File: src/rtl/ahb_write_buffer.sv
// Posted-write buffer: accepts AHB-Lite writes into a FIFO with zero wait states
// and drains them downstream as SINGLE transfers; reads wait for an empty FIFO.
module ahb_write_buffer #(
  parameter int W_ADDR = 32,
  parameter int W_DATA = 32,
  parameter int DEPTH  = 4
) (
  input  logic              clk,
  input  logic              rst_n,
  output logic              src_hready_resp,
  output logic              src_hresp,
  output logic [W_DATA-1:0] src_hrdata,
  input  logic              src_hready,
  input  logic [W_ADDR-1:0] src_haddr,
  input  logic              src_hwrite,
  input  logic [1:0]        src_htrans,
  input  logic [2:0]        src_hsize,
  input  logic [2:0]        src_hburst,
  input  logic [3:0]        src_hprot,
  input  logic              src_hmastlock,
  input  logic [W_DATA-1:0] src_hwdata,
  input  logic              dst_hready_resp,
  input  logic              dst_hresp,
  input  logic [W_DATA-1:0] dst_hrdata,
  output logic              dst_hready,
  output logic [W_ADDR-1:0] dst_haddr,
  output logic              dst_hwrite,
  output logic [1:0]        dst_htrans,
  output logic [2:0]        dst_hsize,
  output logic [2:0]        dst_hburst,
  output logic [3:0]        dst_hprot,
  output logic              dst_hmastlock,
  output logic [W_DATA-1:0] dst_hwdata,
  output logic              write_err,
  input  logic              err_clr
);

  localparam int PW = $clog2(DEPTH);
  localparam logic [DEPTH:0] FULL_CNT = (DEPTH+1)'(DEPTH);
  localparam logic [DEPTH:0] CNT_ONE  = (DEPTH+1)'(1);

  typedef enum logic [2:0] {U_IDLE, U_WDATA, U_RWAIT, U_RDONE, U_ERR0, U_ERR1} ustate_t;
  typedef enum logic [2:0] {D_IDLE, D_WA, D_WD, D_RA, D_RD} dstate_t;

  ustate_t u_state, u_next;
  dstate_t d_state, d_next;

  logic [W_ADDR-1:0] cap_addr;
  logic [2:0]        cap_size;
  logic [3:0]        cap_prot;

  logic [W_ADDR-1:0] fifo_addr [DEPTH];
  logic [2:0]        fifo_size [DEPTH];
  logic [3:0]        fifo_prot [DEPTH];
  logic [W_DATA-1:0] fifo_data [DEPTH];
  logic [PW-1:0]     wr_ptr, rd_ptr;
  logic [DEPTH:0]    count;

  logic addr_ph, push, pop;
  logic load_wr, load_rd, rd_ok, rd_err, err_set;
  ustate_t follow;

  logic unused_ok;
  assign unused_ok = ^{src_htrans[0], src_hburst, src_hmastlock};

  assign addr_ph = src_hready && src_htrans[1];

  always_ff @(posedge clk or negedge rst_n) begin
    if (!rst_n) begin
      cap_addr <= '0;
      cap_size <= '0;
      cap_prot <= '0;
    end else if (addr_ph) begin
      cap_addr <= src_haddr;
      cap_size <= src_hsize;
      cap_prot <= src_hprot;
    end
  end

  // Upstream FSM
  always_ff @(posedge clk or negedge rst_n) begin
    if (!rst_n) u_state <= U_IDLE;
    else        u_state <= u_next;
  end

  always_comb begin
    u_next          = u_state;
    src_hready_resp = 1'b1;
    src_hresp       = 1'b0;
    push            = 1'b0;
    follow          = addr_ph ? (src_hwrite ? U_WDATA : U_RWAIT) : U_IDLE;
    case (u_state)
      U_IDLE:  u_next = follow;
      U_WDATA: begin
        src_hready_resp = (count != FULL_CNT);
        if (count != FULL_CNT) begin
          push   = 1'b1;
          u_next = follow;
        end
      end
      U_RWAIT: begin
        src_hready_resp = 1'b0;
        if (rd_ok)       u_next = U_RDONE;
        else if (rd_err) u_next = U_ERR0;
      end
      U_RDONE: u_next = follow;
      U_ERR0: begin
        src_hready_resp = 1'b0;
        src_hresp       = 1'b1;
        u_next          = U_ERR1;
      end
      U_ERR1: begin
        src_hresp = 1'b1;
        u_next    = follow;
      end
      default: u_next = U_IDLE;
    endcase
  end

  // FIFO storage carries no reset; pointers and count alone define its contents
  always_ff @(posedge clk) begin
    if (push) begin
      fifo_addr[wr_ptr] <= cap_addr;
      fifo_size[wr_ptr] <= cap_size;
      fifo_prot[wr_ptr] <= cap_prot;
      fifo_data[wr_ptr] <= src_hwdata;
    end
  end

  always_ff @(posedge clk or negedge rst_n) begin
    if (!rst_n) begin
      wr_ptr <= '0;
      rd_ptr <= '0;
      count  <= '0;
    end else begin
      if (push) wr_ptr <= wr_ptr + PW'(1);
      if (pop)  rd_ptr <= rd_ptr + PW'(1);
      if (push && !pop)      count <= count + CNT_ONE;
      else if (!push && pop) count <= count - CNT_ONE;
    end
  end

  // Downstream FSM
  always_ff @(posedge clk or negedge rst_n) begin
    if (!rst_n) d_state <= D_IDLE;
    else        d_state <= d_next;
  end

  always_comb begin
    d_next  = d_state;
    load_wr = 1'b0;
    load_rd = 1'b0;
    pop     = 1'b0;
    rd_ok   = 1'b0;
    rd_err  = 1'b0;
    err_set = 1'b0;
    case (d_state)
      D_IDLE: begin
        if (count != '0) begin
          load_wr = 1'b1;
          d_next  = D_WA;
        end else if (u_state == U_RWAIT) begin
          load_rd = 1'b1;
          d_next  = D_RA;
        end
      end
      D_WA: if (dst_hready_resp) d_next = D_WD;
      D_WD: begin
        if (dst_hready_resp) begin
          pop     = 1'b1;
          err_set = dst_hresp;
          d_next  = D_IDLE;
        end
      end
      D_RA: if (dst_hready_resp) d_next = D_RD;
      D_RD: begin
        if (dst_hready_resp) begin
          rd_ok  = !dst_hresp;
          rd_err = dst_hresp;
          d_next = D_IDLE;
        end
      end
      default: d_next = D_IDLE;
    endcase
  end

  always_ff @(posedge clk or negedge rst_n) begin
    if (!rst_n) begin
      dst_haddr  <= '0;
      dst_hsize  <= '0;
      dst_hprot  <= '0;
      dst_hwrite <= 1'b0;
      dst_hwdata <= '0;
    end else if (load_wr) begin
      dst_haddr  <= fifo_addr[rd_ptr];
      dst_hsize  <= fifo_size[rd_ptr];
      dst_hprot  <= fifo_prot[rd_ptr];
      dst_hwrite <= 1'b1;
      dst_hwdata <= fifo_data[rd_ptr];
    end else if (load_rd) begin
      dst_haddr  <= cap_addr;
      dst_hsize  <= cap_size;
      dst_hprot  <= cap_prot;
      dst_hwrite <= 1'b0;
    end
  end

  always_ff @(posedge clk or negedge rst_n) begin
    if (!rst_n)     src_hrdata <= '0;
    else if (rd_ok) src_hrdata <= dst_hrdata;
  end

  // A new error in the same cycle as err_clr keeps the flag set
  always_ff @(posedge clk or negedge rst_n) begin
    if (!rst_n)       write_err <= 1'b0;
    else if (err_set) write_err <= 1'b1;
    else if (err_clr) write_err <= 1'b0;
  end

  assign dst_htrans    = (d_state == D_WA || d_state == D_RA) ? 2'b10 : 2'b00;
  assign dst_hready    = dst_hready_resp;
  assign dst_hburst    = 3'b000;
  assign dst_hmastlock = 1'b0;

endmodule

File: config.mk
export PLATFORM = asap7
export DESIGN_NAME = ahb_write_buffer
export DESIGN_NICKNAME = d
export VERILOG_FILES = /design/src/rtl/ahb_write_buffer.sv
export SDC_FILE = /design/constraint.sdc
export NUM_CORES = 1
export LEC_CHECK = 0
export BUFFER_PORTS_ARGS = -buffer_cell BUFx4_ASAP7_75t_R
export CAP_MARGIN = 25
export CORE_MARGIN = 1.2
export CORE_UTILIZATION = 25
export CORNER = BC
export DETAILED_ROUTE_END_ITERATION = 7
export PLACE_DENSITY_LB_ADDON = 0.2
export SLEW_MARGIN = 20
export SYNTH_ARGS = -nofsm -noshare
export SYNTH_HDL_FRONTEND = slang
export SYNTH_SLANG_ARGS = --single-unit
File: constraint.sdc
# times in ps, capacitances in fF
create_clock -name clk -period 267 [get_ports clk]
set_input_delay 13.35 -clock clk [delete_from_list [all_inputs] [get_ports clk]]
set_output_delay 13.35 -clock clk [all_outputs]
set_load 0.5 [all_outputs]
; ---- Yosys cells after proc, flatten, opt, wreduce, memory -nomap -nowiden
; Memories as Yosys holds them, arrays and structs flattened. A register that Yosys moved wholly into a read port is not among the register bits.
; Index checks and enable logic that the tools add are counted.
[totals]
register_bits = 127
ramBits = 284
out_inout_bits = 114
n_memories = 4
[op_classes]
add_sub_neg = 4
n_eq_ne = 16
muxes = 43
n_reduce_logical = 20
[memory_table]
columns = memory, depth, word_bits, read_ports, rd_clocked_by_memory_dff, write_ports, line_no
row1 = fifo_addr, 4, 32, 1, 0, 1, 52  ; logic [W_ADDR-1:0] fifo_addr [DEPTH];
row2 = fifo_data, 4, 32, 1, 1, 1, 55  ; logic [W_DATA-1:0] fifo_data [DEPTH];
row3 = fifo_prot, 4, 4, 1, 0, 1, 54  ; logic [3:0] fifo_prot [DEPTH];
row4 = fifo_size, 4, 3, 1, 0, 1, 53  ; logic [2:0] fifo_size [DEPTH];
[op_table]
columns = cell, n
row1 = 2-to-1 mux 32 bit, 2
row2 = 2-to-1 mux 3 bit, 10
row3 = one-hot mux 3 bit (4 select lines), 2
row4 = 2-to-1 mux 1 bit, 21
row5 = "== test 3 x 2 -> 1 bit, second input constant", 4
row6 = 2-to-1 mux 5 bit, 2
row7 = "== test 3 bit, second input constant", 3
row8 = 2-to-1 mux 4 bit, 2
row9 = "== test 3 x 1 -> 1 bit, second input constant", 2
row10 = zero test 3 bit, 2
row11 = 2-to-1 mux 2 bit, 3
row12 = "!= test 2 bit, second input constant", 3
row13 = "!= test 3 bit, second input constant", 2
row14 = nonzero test 2 bit, 3
row15 = OR reduction 2 bit, 3
row16 = "adder 5 x 1 -> 5 bit, second input constant", 1
row17 = "!= test 5 x 3 -> 1 bit, second input constant", 1
row18 = nonzero test 5 bit, 1
row19 = "subtractor 5 x 1 -> 5 bit, second input constant", 1
row20 = "adder 2 x 1 -> 2 bit, second input constant", 2
row21 = zero test 1 bit, 4
row22 = AND reduction 4 bit, 1
row23 = logical AND 1 bit, 3
row24 = OR reduction 3 bit, 1
row25 = 4 further kinds, 4

; ---- Logic depth before layout (Yosys ltp)
; Gate-level depths: netlist (run 1).
[logic_depth]
word_depth = 7
depth_mapped = 12

; ---- Least setup slack after synthesis (run 1)
; Ideal clock, no wire load.
[synth_timing]
path_type = register to register
start = register count[2]
end = register count[3]
arrival_ps = 274.7
t_required_ps = 252.3
path_slack_ps = -22.5
stages_incl_launch_ff = 12
n_path_buf = 1
cell_sequence = DFFASRHQNx1 -> INVx2 -> AND5x1 -> BUFx3 -> OR3x2 -> INVx2 -> FAx1 -> FAx1 -> INVx1 -> OR5x1 -> AO21x1 -> AO211x2
[synth_between]
elab_chain_len = 6
elab_cells_between_ends = 11
cone_classes = add/sub (2) / eq/ne (1) / mux (4) / reduce/logical (4)
[synth_rtl]
columns = element, line_no
row1 = "start, declared", 57  ; logic [DEPTH:0] count;
row2 = "start signal, assigned", 138  ; if (push && !pop) count <= count + CNT_ONE;
row3 = "start signal, assigned", 139  ; else if (!push && pop) count <= count - CNT_ONE;
row4 = branches (longest 6 deep; another with subtractor 5 x 1 -> 5 bit), --
; Parallel ways; which one is timed is not known. The select of a mux whose other input is x is not followed.
; A chain may end at the register's enable or synchronous reset.

; ---- Worst setup path in the final report (run 1)
[layout_timing]
start = register u_state[2]
end = memory fifo_data[2][20]
[layout_between]
elab_chain_len = 4
[layout_rtl]
columns = element, line_no
row1 = "start, declared", 45  ; ustate_t u_state, u_next;
row2 = "start signal, assigned", 83  ; else u_state <= u_next;
row3 = == test 3 x 1 -> 1 bit, 92  ; case (u_state)
row4 = 2-to-1 mux 1 bit, 92
row5 = 2-to-1 mux 1 bit, 122  ; if (push) begin
row6 = 2-to-1 mux 1 bit (not written as such), 126  ; fifo_data[wr_ptr] <= src_hwdata;
row7 = "end, declared", 55
; Every way passes these cells.

==> results of run 1 <==
-- layout make-up --
class	instances	area, um^2	share of cell area
Sequential cell	443	143	0.364
Clock inverter	14	1.75	0.00445
Clock buffer	34	9.24	0.0235
Multi-Input combinational cell	1308	134	0.341
Tap cell	323	9.42	0.0239
Tie cell	164	7.17	0.0182
Timing Repair Buffer	875	73.8	0.188
Inverter	333	14.7	0.0373
-- power by group --
part / switching (mW) / leakage, nW / total, mW / internal (mW)
combinational: 3.41 / 157 / 6.89 / 3.48
sequential: 0.793 / 61.5 / 5.25 / 4.46
clock: 0.982 / 10.2 / 1.99 / 1.01
-- state kept, by name, summed over array words and instances, names as in the netlist --
name,count
u_state,3
dst_hwrite,1
dst_haddr,32
fifo_prot,16
src_hrdata,32
fifo_size,12
cap_size,3
d_state,3
rd_ptr,2
fifo_addr,128
write_err,1
cap_addr,32
dst_hwdata,32
dst_hprot,4
wr_ptr,2
cap_prot,4
fifo_data,128
dst_hsize,3
count,5
-- routing by layer --
| metal | GRT usage | up-vias |
|---|---|---|
| M4 | 0.0111 | 207 |
| M6 | 0 | 0 |
| M5 | 0.0132 | 0 |
| M1 | - | 9492 |
| M3 | 0.160 | 1292 |
| M7 | 0 | - |
| M2 | 0.175 | 14100 |
-- worst min path at each step --
| stage | end | from | cells past startpoint | slack (ps) |
|---|---|---|---|---|
| final | fifo_data[3][23]$_DFFE_PP_ | src_hwdata[23] | 6 | 6 |
| after global routing | src_hrdata[23]$_DFFE_PN0P_ | dst_hrdata[23] | 6 | 0.5 |
| after CTS | fifo_data[2][27]$_DFFE_PP_ | src_hwdata[27] | 6 | 0.2 |
| after detailed placement | write_err$_DFFE_PN0P_ | err_clr | 2 | 25 |
| after global placement | write_err$_DFFE_PN0P_ | err_clr | 2 | 25 |
| after floorplan | cap_addr[0]$_DFFE_PN0P_ | rst_n | 0 | -4 |
-- per-stage QoR --
stage               hold WS, ps  total power [mW]  setup TNS (ps)  area [um^2]  setup WS, ps
floorplan                 -3.55              10.4           -24.5          317         -12.9
global placement           24.6              11.8               0          342          4.26
detailed placement         24.8              11.9               0          342          5.81
CTS                       0.245              14.2               0          393          2.65
global route              0.473              14.7               0          393         0.267
finish                     5.70              14.1               0          393          4.28
-- worst min-delay path, cell delays in order --
cell and delay (ps):
BUFx2 10, BUFx2 12, BUFx4 17, BUFx2 15
AND4x1 12, AO21x1 12
-- cells by family after synthesis --
| kind of cell | count (synthesis) |
|---|---|
| flops | 443 |
| xor+xnor | 4 |
| simple gates | 668 |
| fa+ha+maj | 3 |
| other cells | 2 |
| buf+inv | 568 |
| compound gates | 633 |
-- cells in the mapped netlist, drive strengths merged (3+ instances only) --
library cell | count | area share
INV | 333 | 0.047
AND4 | 332 | 0.11
DFFHQN | 284 | 0.27
BUF | 235 | 0.059
AOI21 | 196 | 0.074
NAND2 | 180 | 0.051
AO21 | 171 | 0.050
DFFASRHQN | 159 | 0.19
OA211 | 144 | 0.054
OA21 | 106 | 0.035
OR3 | 80 | 0.023
NOR2 | 40 | 0.011
AND2 | 14 | 0.0040
OR4 | 10 | 0.0033
AND3 | 6 | 0.0017
OA31 | 5 | 0.0035
AO221 | 4 | 0.0019
XNOR2 | 4 | 0.0021
AND5 | 3 | 0.0011
-- what timing repair did --
action | in CTS | in global routing
setup buffers | 1 | 1
hold endpoints to repair | 349 | 0
hold buffers | 556 | 0
gates resized for setup | 3 | 3
setup endpoints to repair | 2 | 46
pin swaps | 2 | 0
cloned | 0 | 0
==> out/results.ini, run 1 <==
[logic_synthesis]
ys_seq_area_frac=0.462
synth_area_um2=310
ys_ff_latch=443
ys_warn_count=1
avgSynthCellArea_um2=0.133
synth_comb_area_leader=compound AO/OA/AOI/OAI gates
synth_compound_area_frac=0.222
synthCells=2321
synth_xor_area_frac=0.00207
yosys.area_share.simple=0.206
synth_adder_area_share=0.00174
synthArstFlopShare=0.359
synth.distinct_cells=37
yosys_most_used_dff=DFFHQNx1

[status]
outcome=complete, no violations

[worst_setup_path]
critical-path-max-stage-delay_ps=44
cp.depth=6
cp-endpoint=fifo_data[2][20]$_DFFE_PP_
critPathArrivalTime_ps=327
reg2reg_depth=6
crit_fanout=53
crit_buf_inv=3
crit_start=u_state[2]$_DFFE_PN0P_
crit_slowest_cell=DFFASRHQNx1
worst-setup-path-type=reg2reg
r2r_slack_ps=4
end_kind=flop
reg2reg_to=fifo_data[2][20]$_DFFE_PP_
reg2reg_from=u_state[2]$_DFFE_PN0P_
crit_path_cell_trace=BUFx5 > AND3x4 > BUFx6f > AND4x1 > BUFx2 > AO21x1
worstSetupStartpointType=flop
critPathRequiredTime_ps=332
crit_family=buffers and inverters

[place]
gp_congestion=0.535
post-dp-hpwl_um=5470
portBuffers=219
placedCellCount=2888

[clocking]
clockBufferDepth=3
cts_tree=built
h-tree-depth=1
cts_root_buf=BUFx8
cts_made_buffers=26
insertion_delay_ps=78
path_clk_slew_ps=14
cts.sinks=443

[global_route]
grt_overflow=0
grt_max_degree=84
grt_pass1_vias=23900
grtUsageTotal=0.0746
grt_pass1_wl_um=13400

[drt]
drt_iter0_drc=525
vias_per_cell=7.19
wl_per_cell_um=2.56
totalWireLength_um=8950
wirelength_m2_um=3630
top_layer=M5
antenna_left=0
via_count=25100
routed-wl-m3_um=4490
dr.pass1.iters=4
m4_length_um=592
drc=0

[cells_and_area]
layout_common_cells=BUFx2, AND4x1, INVx1
final_common_cell=BUFx2
final_cells=3494
final_layout_size_suffix_gt1_frac=0.394
area_growth_pct=27.1
nets=3269
antenna-diode-count=0
utilization=0.322
nFillCells=5618

[floorplanning]
die-width_um=37.6
row_count=129
fp.dieH_um=37.6
core-area_um2=1220
ioPinCount=230
die_area_um2=1410
start_util=0.253

[timing]
layout_worst_path_cycle_share=0.984
slew_viol_final=0
max_freq_mhz=3810
fin_skew_ps=9.21
hold_viol=0
finalCriticalPeriod_ps=263
rsz0062_at_grt=false
setup_viol=0
slew-limit-headroom=0.257
worst_pin_slew_ps=238

[power_and_ir_drop]
p_leak_nw=228
worst_ir_drop_vdd_v=0.00908
powerDensity_nw_per_um2=35900

[flow_run]
drv_cap=0

[worst_hold_path]
hp-class=in2reg

No activity file was read; power rests on OpenSTA's default activity.
==> inputs of run 2 (changes only) <==
ABC_AREA = 1   (was default)
clock period = 322 ps   (was 267 ps; I/O delays follow)
==> out/results.ini, run 2 <==
[power_and_ir_drop]
p_leak_nw=206
powerDensity_nw_per_um2=30500
worst_ir_drop_vdd_v=0.0105

[drt]
vias_per_cell=6.62
via_count=21300
routed-wl-m3_um=3510
wirelength_m2_um=3100
m4_length_um=462
wl_per_cell_um=2.25
totalWireLength_um=7230
drc=0
antenna_left=0
dr.pass1.iters=4
drt_iter0_drc=321

[cells_and_area]
utilization=0.324
nets=3003
final_layout_size_suffix_gt1_frac=0.311
largest_registers=fifo_addr x128, fifo_data x128
multi_input_area_um2=127
final_common_cell=BUFx2
nFillCells=5362
antenna-diode-count=0
area_growth_pct=28.2
regArea_um2=143
layout_common_cells=BUFx2, AO21x1, OAI21x1

[worst_setup_path]
critPathRequiredTime_ps=389
critPathArrivalTime_ps=360
worstSetupStartpointType=flop
crit_fanout=18
crit_slowest_cell=DFFASRHQNx1
crit_path_cell_trace=NAND2x1 > NOR2x1 > AOI21x1 > BUFx3 > NAND2x2 > NOR2x2 > BUFx6f > NAND2x1 > BUFx2 > OAI21x1 > BUFx2
crit_family=simple AND/OR/NAND/NOR gates
critical-path-max-stage-delay_ps=59
end_kind=flop
worst-setup-path-type=reg2reg
crit_buf_inv=4

[timing]
hold_viol=0
timing.hold.ws_ps=5.92
max_freq_mhz=3410
fin_skew_ps=13.6
finalCriticalPeriod_ps=293
worst_pin_slew_ps=209
slew_viol_final=0
setup_total_negative_slack_ps=0
layout_worst_path_cycle_share=0.910
setup_viol=0
slew-limit-headroom=0.347
rsz0062_at_grt=false

[flow_run]
drv_cap=0

[floorplanning]
start_util=0.253
fp.dieH_um=36.5
die_area_um2=1330
ioPinCount=230
core-area_um2=1150
die-width_um=36.5
row_count=125

[logic_synthesis]
synth_top_area_cell=DFFHQNx1
synth_top_cell_area_share=0.285
ys_ff_latch=443
synthCells=2070
avgSynthCellArea_um2=0.140
ys_top_cells_by_count=AO21x1, OAI21x1, NAND2x1
synthArstFlopShare=0.359
ys_seq_area_frac=0.493
synth_area_um2=290
yosys_most_used_dff=DFFHQNx1
ys_warn_count=1
synth.distinct_cells=30
synth.most_common_cell=AO21x1
ys_top_cells_by_area=DFFHQNx1, DFFASRHQNx1, OAI21x1, AO21x1, NAND2x1

[global_route]
grt_max_degree=111
grtUsageTotal=0.0647
grt_pass1_vias=20400
grt_overflow=0
grt_pass1_wl_um=11000

[clocking]
cts_tree=built
h-tree-depth=1
cts.sinks=443
insertion_delay_ps=81
clockBufferDepth=3
path_clk_slew_ps=14
cts_made_buffers=26
cts_root_buf=BUFx8

[place]
gp_congestion=0.531
portBuffers=219
post-dp-hpwl_um=4650

[worst_hold_path]
hp-class=in2async

[status]
outcome=complete, no violations

[run 2: report_power, final]
group	switching, mW	internal [mW]
clock	0.824	0.997
sequential	0.707	3.82
combinational	2.48	2.53
total	4.01	7.35
[run 2: worst paths after layout]
kind / from / end / slack [ps] / depth (start not counted)
min in group clk: src_haddr[10] / cap_addr[10]$_DFFE_PN0P_ / 7 / 6
hold / removal: rst_n / dst_haddr[23]$_DFFE_PN0P_ / 6 / 5
max in group asynchronous: rst_n / dst_hwdata[18]$_DFFE_PN0P_ / 205 / 6
setup / recovery: count[0]$_DFFE_PN0P_ / fifo_data[1][21]$_DFFE_PP_ / 29 / 11
setup reg to reg: count[0]$_DFFE_PN0P_ / fifo_data[1][21]$_DFFE_PP_ / 29 / 11
hold reg to reg: fifo_data[2][9]$_DFFE_PP_ / fifo_data[2][9]$_DFFE_PP_ / 34 / 1
[run 2: layout make-up]
cell class,count,area share
clock buffer,35,0.0291
sequential,443,0.385
clock inverter,13,0.00396
timing repair buffer,784,0.177
inverter,169,0.0200
tap,313,0.0245
tie,164,0.0193
multi-input combinational,1297,0.341
[run 2: cell families after synthesis]
family	count (synthesis)	share of synthesized area
AO/OA/AOI/OAI	799	0.280
AND/OR/NAND/NOR	486	0.151
flip-flops	443	0.493
buffers and inverters	328	0.0692
XOR/XNOR	8	0.00442
adder cells (fa/ha/maj)	4	0.00231
other	2	0.000301
[run 2: per-layer routing]
metal | vias to the layer above | global-route usage | part of all wire
M7 | - | 0 | 0
M6 | 0 | 0 | 0
M5 | 0 | 0.0104 | 0.022
M4 | 139 | 0.0111 | 0.064
M3 | 807 | 0.134 | 0.48
M2 | 12100 | 0.158 | 0.43
M1 | 8289 | - | -
[run 2: stage by stage]
step | setup WS (ps) | total power, mW | cell area, um^2 | cells
after floorplan | 43.0 | 8.25 | 297 | 2232
after global placement | 41.3 | 9.31 | 324 | 2676
final | 29.0 | 11.4 | 372 | 3218
after global routing | 14.9 | 11.8 | 372 | 3218
after CTS | 29.8 | 11.5 | 372 | 3218
after detailed placement | 50.2 | 9.36 | 324 | 2676
[run 2: worst min-delay path: stages]
cell and delay, ps:
BUFx2 10, BUFx2 11, BUFx2 12, BUFx4 16, BUFx2 42
[run 2: what timing repair did]
item,CTS,global route
hold buffers,494,0
resized for setup,0,0
endpoints found under the hold margin,348,0
setup buffers,0,0
==> inputs of run 3 (changes only) <==
CORE_MARGIN = 1.5   (was 1.2)
RECOVER_POWER = 25   (was default)
TNS_END_PERCENT = 20   (was default)
==> out/results.ini, run 3 (synthesis results as in run 2) <==
[floorplanning]
core-area_um2=1150
die-width_um=37.1
fp.dieH_um=37.1
start_util=0.253
ioPinCount=230
die_area_um2=1370
row_count=125

[clocking]
cts.sinks=443
cts_made_buffers=27
cts_tree=built
path_clk_slew_ps=16
cts_root_buf=BUFx8
h-tree-depth=1
insertion_delay_ps=80
postCtsSetupBuffers=0
clockBufferDepth=3

[global_route]
m2_usage=0.151
grt-busiest-layer=M2
grt_use_m4=0.0129
grtUsageTotal=0.0634
grt_overflow=0
grt_pass1_vias=20200
use_m3=0.132
grt_max_degree=111
grt_pass1_wl_um=11400

[worst_setup_path]
crit_fanout=21
worst-setup-path-type=reg2reg
end_kind=flop
crit_path_cell_trace=NAND2x1 > NOR2x1 > AOI21x1 > BUFx3 > NAND2x2 > NOR2x2 > BUFx6f > NAND2x1 > BUFx2 > OAI21x1 > BUFx2
critPathRequiredTime_ps=390
worstSetupStartpointType=flop
critical-path-max-stage-delay_ps=60
critPathArrivalTime_ps=361
crit_slowest_cell=DFFASRHQNx1

[timing]
slew_viol_final=0
slew-limit-headroom=0.305
rsz0062_at_grt=false
setup_total_negative_slack_ps=0
layout_worst_path_cycle_share=0.908
setup_viol=0
fin_skew_ps=10.4
hold_viol=0
worst_pin_slew_ps=222
finalCriticalPeriod_ps=292
max_freq_mhz=3420

[power_and_ir_drop]
p_leak_nw=208
powerDensity_nw_per_um2=30500
worst_ir_drop_vdd_v=0.00657
p_total_mw=11.4

[status]
outcome=complete, no violations

[place]
portBuffers=219
gp_congestion=0.536
post-dp-hpwl_um=4800

[flow_run]
drv_cap=0

[drt]
drc=0
dr.pass1.iters=4
via_count=21400
vias_per_cell=6.62
antenna_left=0
wl_per_cell_um=2.28
drt_iter0_drc=300
totalWireLength_um=7360

[cells_and_area]
final_layout_size_suffix_gt1_frac=0.314
nets=3013
nFillCells=5304
antenna-diode-count=0
largest_registers=fifo_addr x128, fifo_data x128
final_common_cell=BUFx2
area_growth_pct=28.8
layout_common_cells=BUFx2, AO21x1, OAI21x1

[worst_hold_path]
hp-class=in2reg

[run 3: final timing paths]
check / start / endpoint / slack [ps] / depth (start not counted)
worst max-delay path: count[0]$_DFFE_PN0P_ / fifo_data[3][8]$_DFFE_PP_ / 30 / 11
worst min-delay path: src_hprot[1] / cap_prot[1]$_DFFE_PN0P_ / 8 / 6
worst max register to register: count[0]$_DFFE_PN0P_ / fifo_data[3][8]$_DFFE_PP_ / 30 / 11
worst min register to register: fifo_addr[0][11]$_DFFE_PP_ / fifo_addr[0][11]$_DFFE_PP_ / 34 / 1
max in group asynchronous: rst_n / cap_addr[6]$_DFFE_PN0P_ / 181 / 6
min in group asynchronous: rst_n / cap_addr[20]$_DFFE_PN0P_ / 9 / 5
[run 3: layout make-up]
class / count / area, um^2 / area share
Sequential cell: 443 / 143 / 0.383
Timing Repair Buffer: 793 / 67.3 / 0.180
Tap cell: 313 / 9.13 / 0.0244
Tie cell: 164 / 7.17 / 0.0192
Clock inverter: 15 / 2.35 / 0.00628
Multi-Input combinational cell: 1297 / 127 / 0.340
Inverter: 169 / 7.45 / 0.0199
Clock buffer: 35 / 10.4 / 0.0278
[run 3: worst max-delay path: cells and delay by family, from the launching register on]
family | cells | cell delay (ps)
compound gates | 2 | 19
flops | 1 | 60
buf+inv | 4 | 86
simple gates | 5 | 95
[run 3: stage by stage]
step / cell area (um^2) / hold WS [ps] / utilization / worst slack (ps) / cells
floorplan: 297 / -0.803 / - / 43.0 / 2232
global placement: 325 / 28.1 / 0.283 / 45.5 / 2683
detailed placement: 325 / 28.3 / 0.283 / 49.2 / 2683
CTS: 374 / 0.0466 / 0.326 / 33.5 / 3229
global route: 374 / 2.31 / 0.326 / 17.4 / 3229
finish: 374 / 7.70 / 0.326 / 29.6 / 3229
[run 3: metal layers]
layer  part of all wire  vias to the layer above  wire length (um)
M1                    -                     8310                 -
M2                 0.42                    12100              3090
M3                 0.49                      840              3620
M4                0.065                      141               478
M5                0.023                        0               166
M6                    0                        0                 0
M7                    0                        -                 0
[run 3: timing repair]
action | 4_1_cts | 5_1_grt
hold buffers | 496 | 0
gates resized for setup | 0 | 0
hold endpoints to repair | 309 | 0
[run 3: power breakdown]
| group | switching, mW | internal [mW] | leakage (nW) |
|---|---|---|---|
| registers | 0.707 | 3.82 | 62.1 |
| clock network | 0.831 | 0.962 | 11.6 |
| logic | 2.50 | 2.59 | 134 |
| total | 4.04 | 7.37 | 208 |
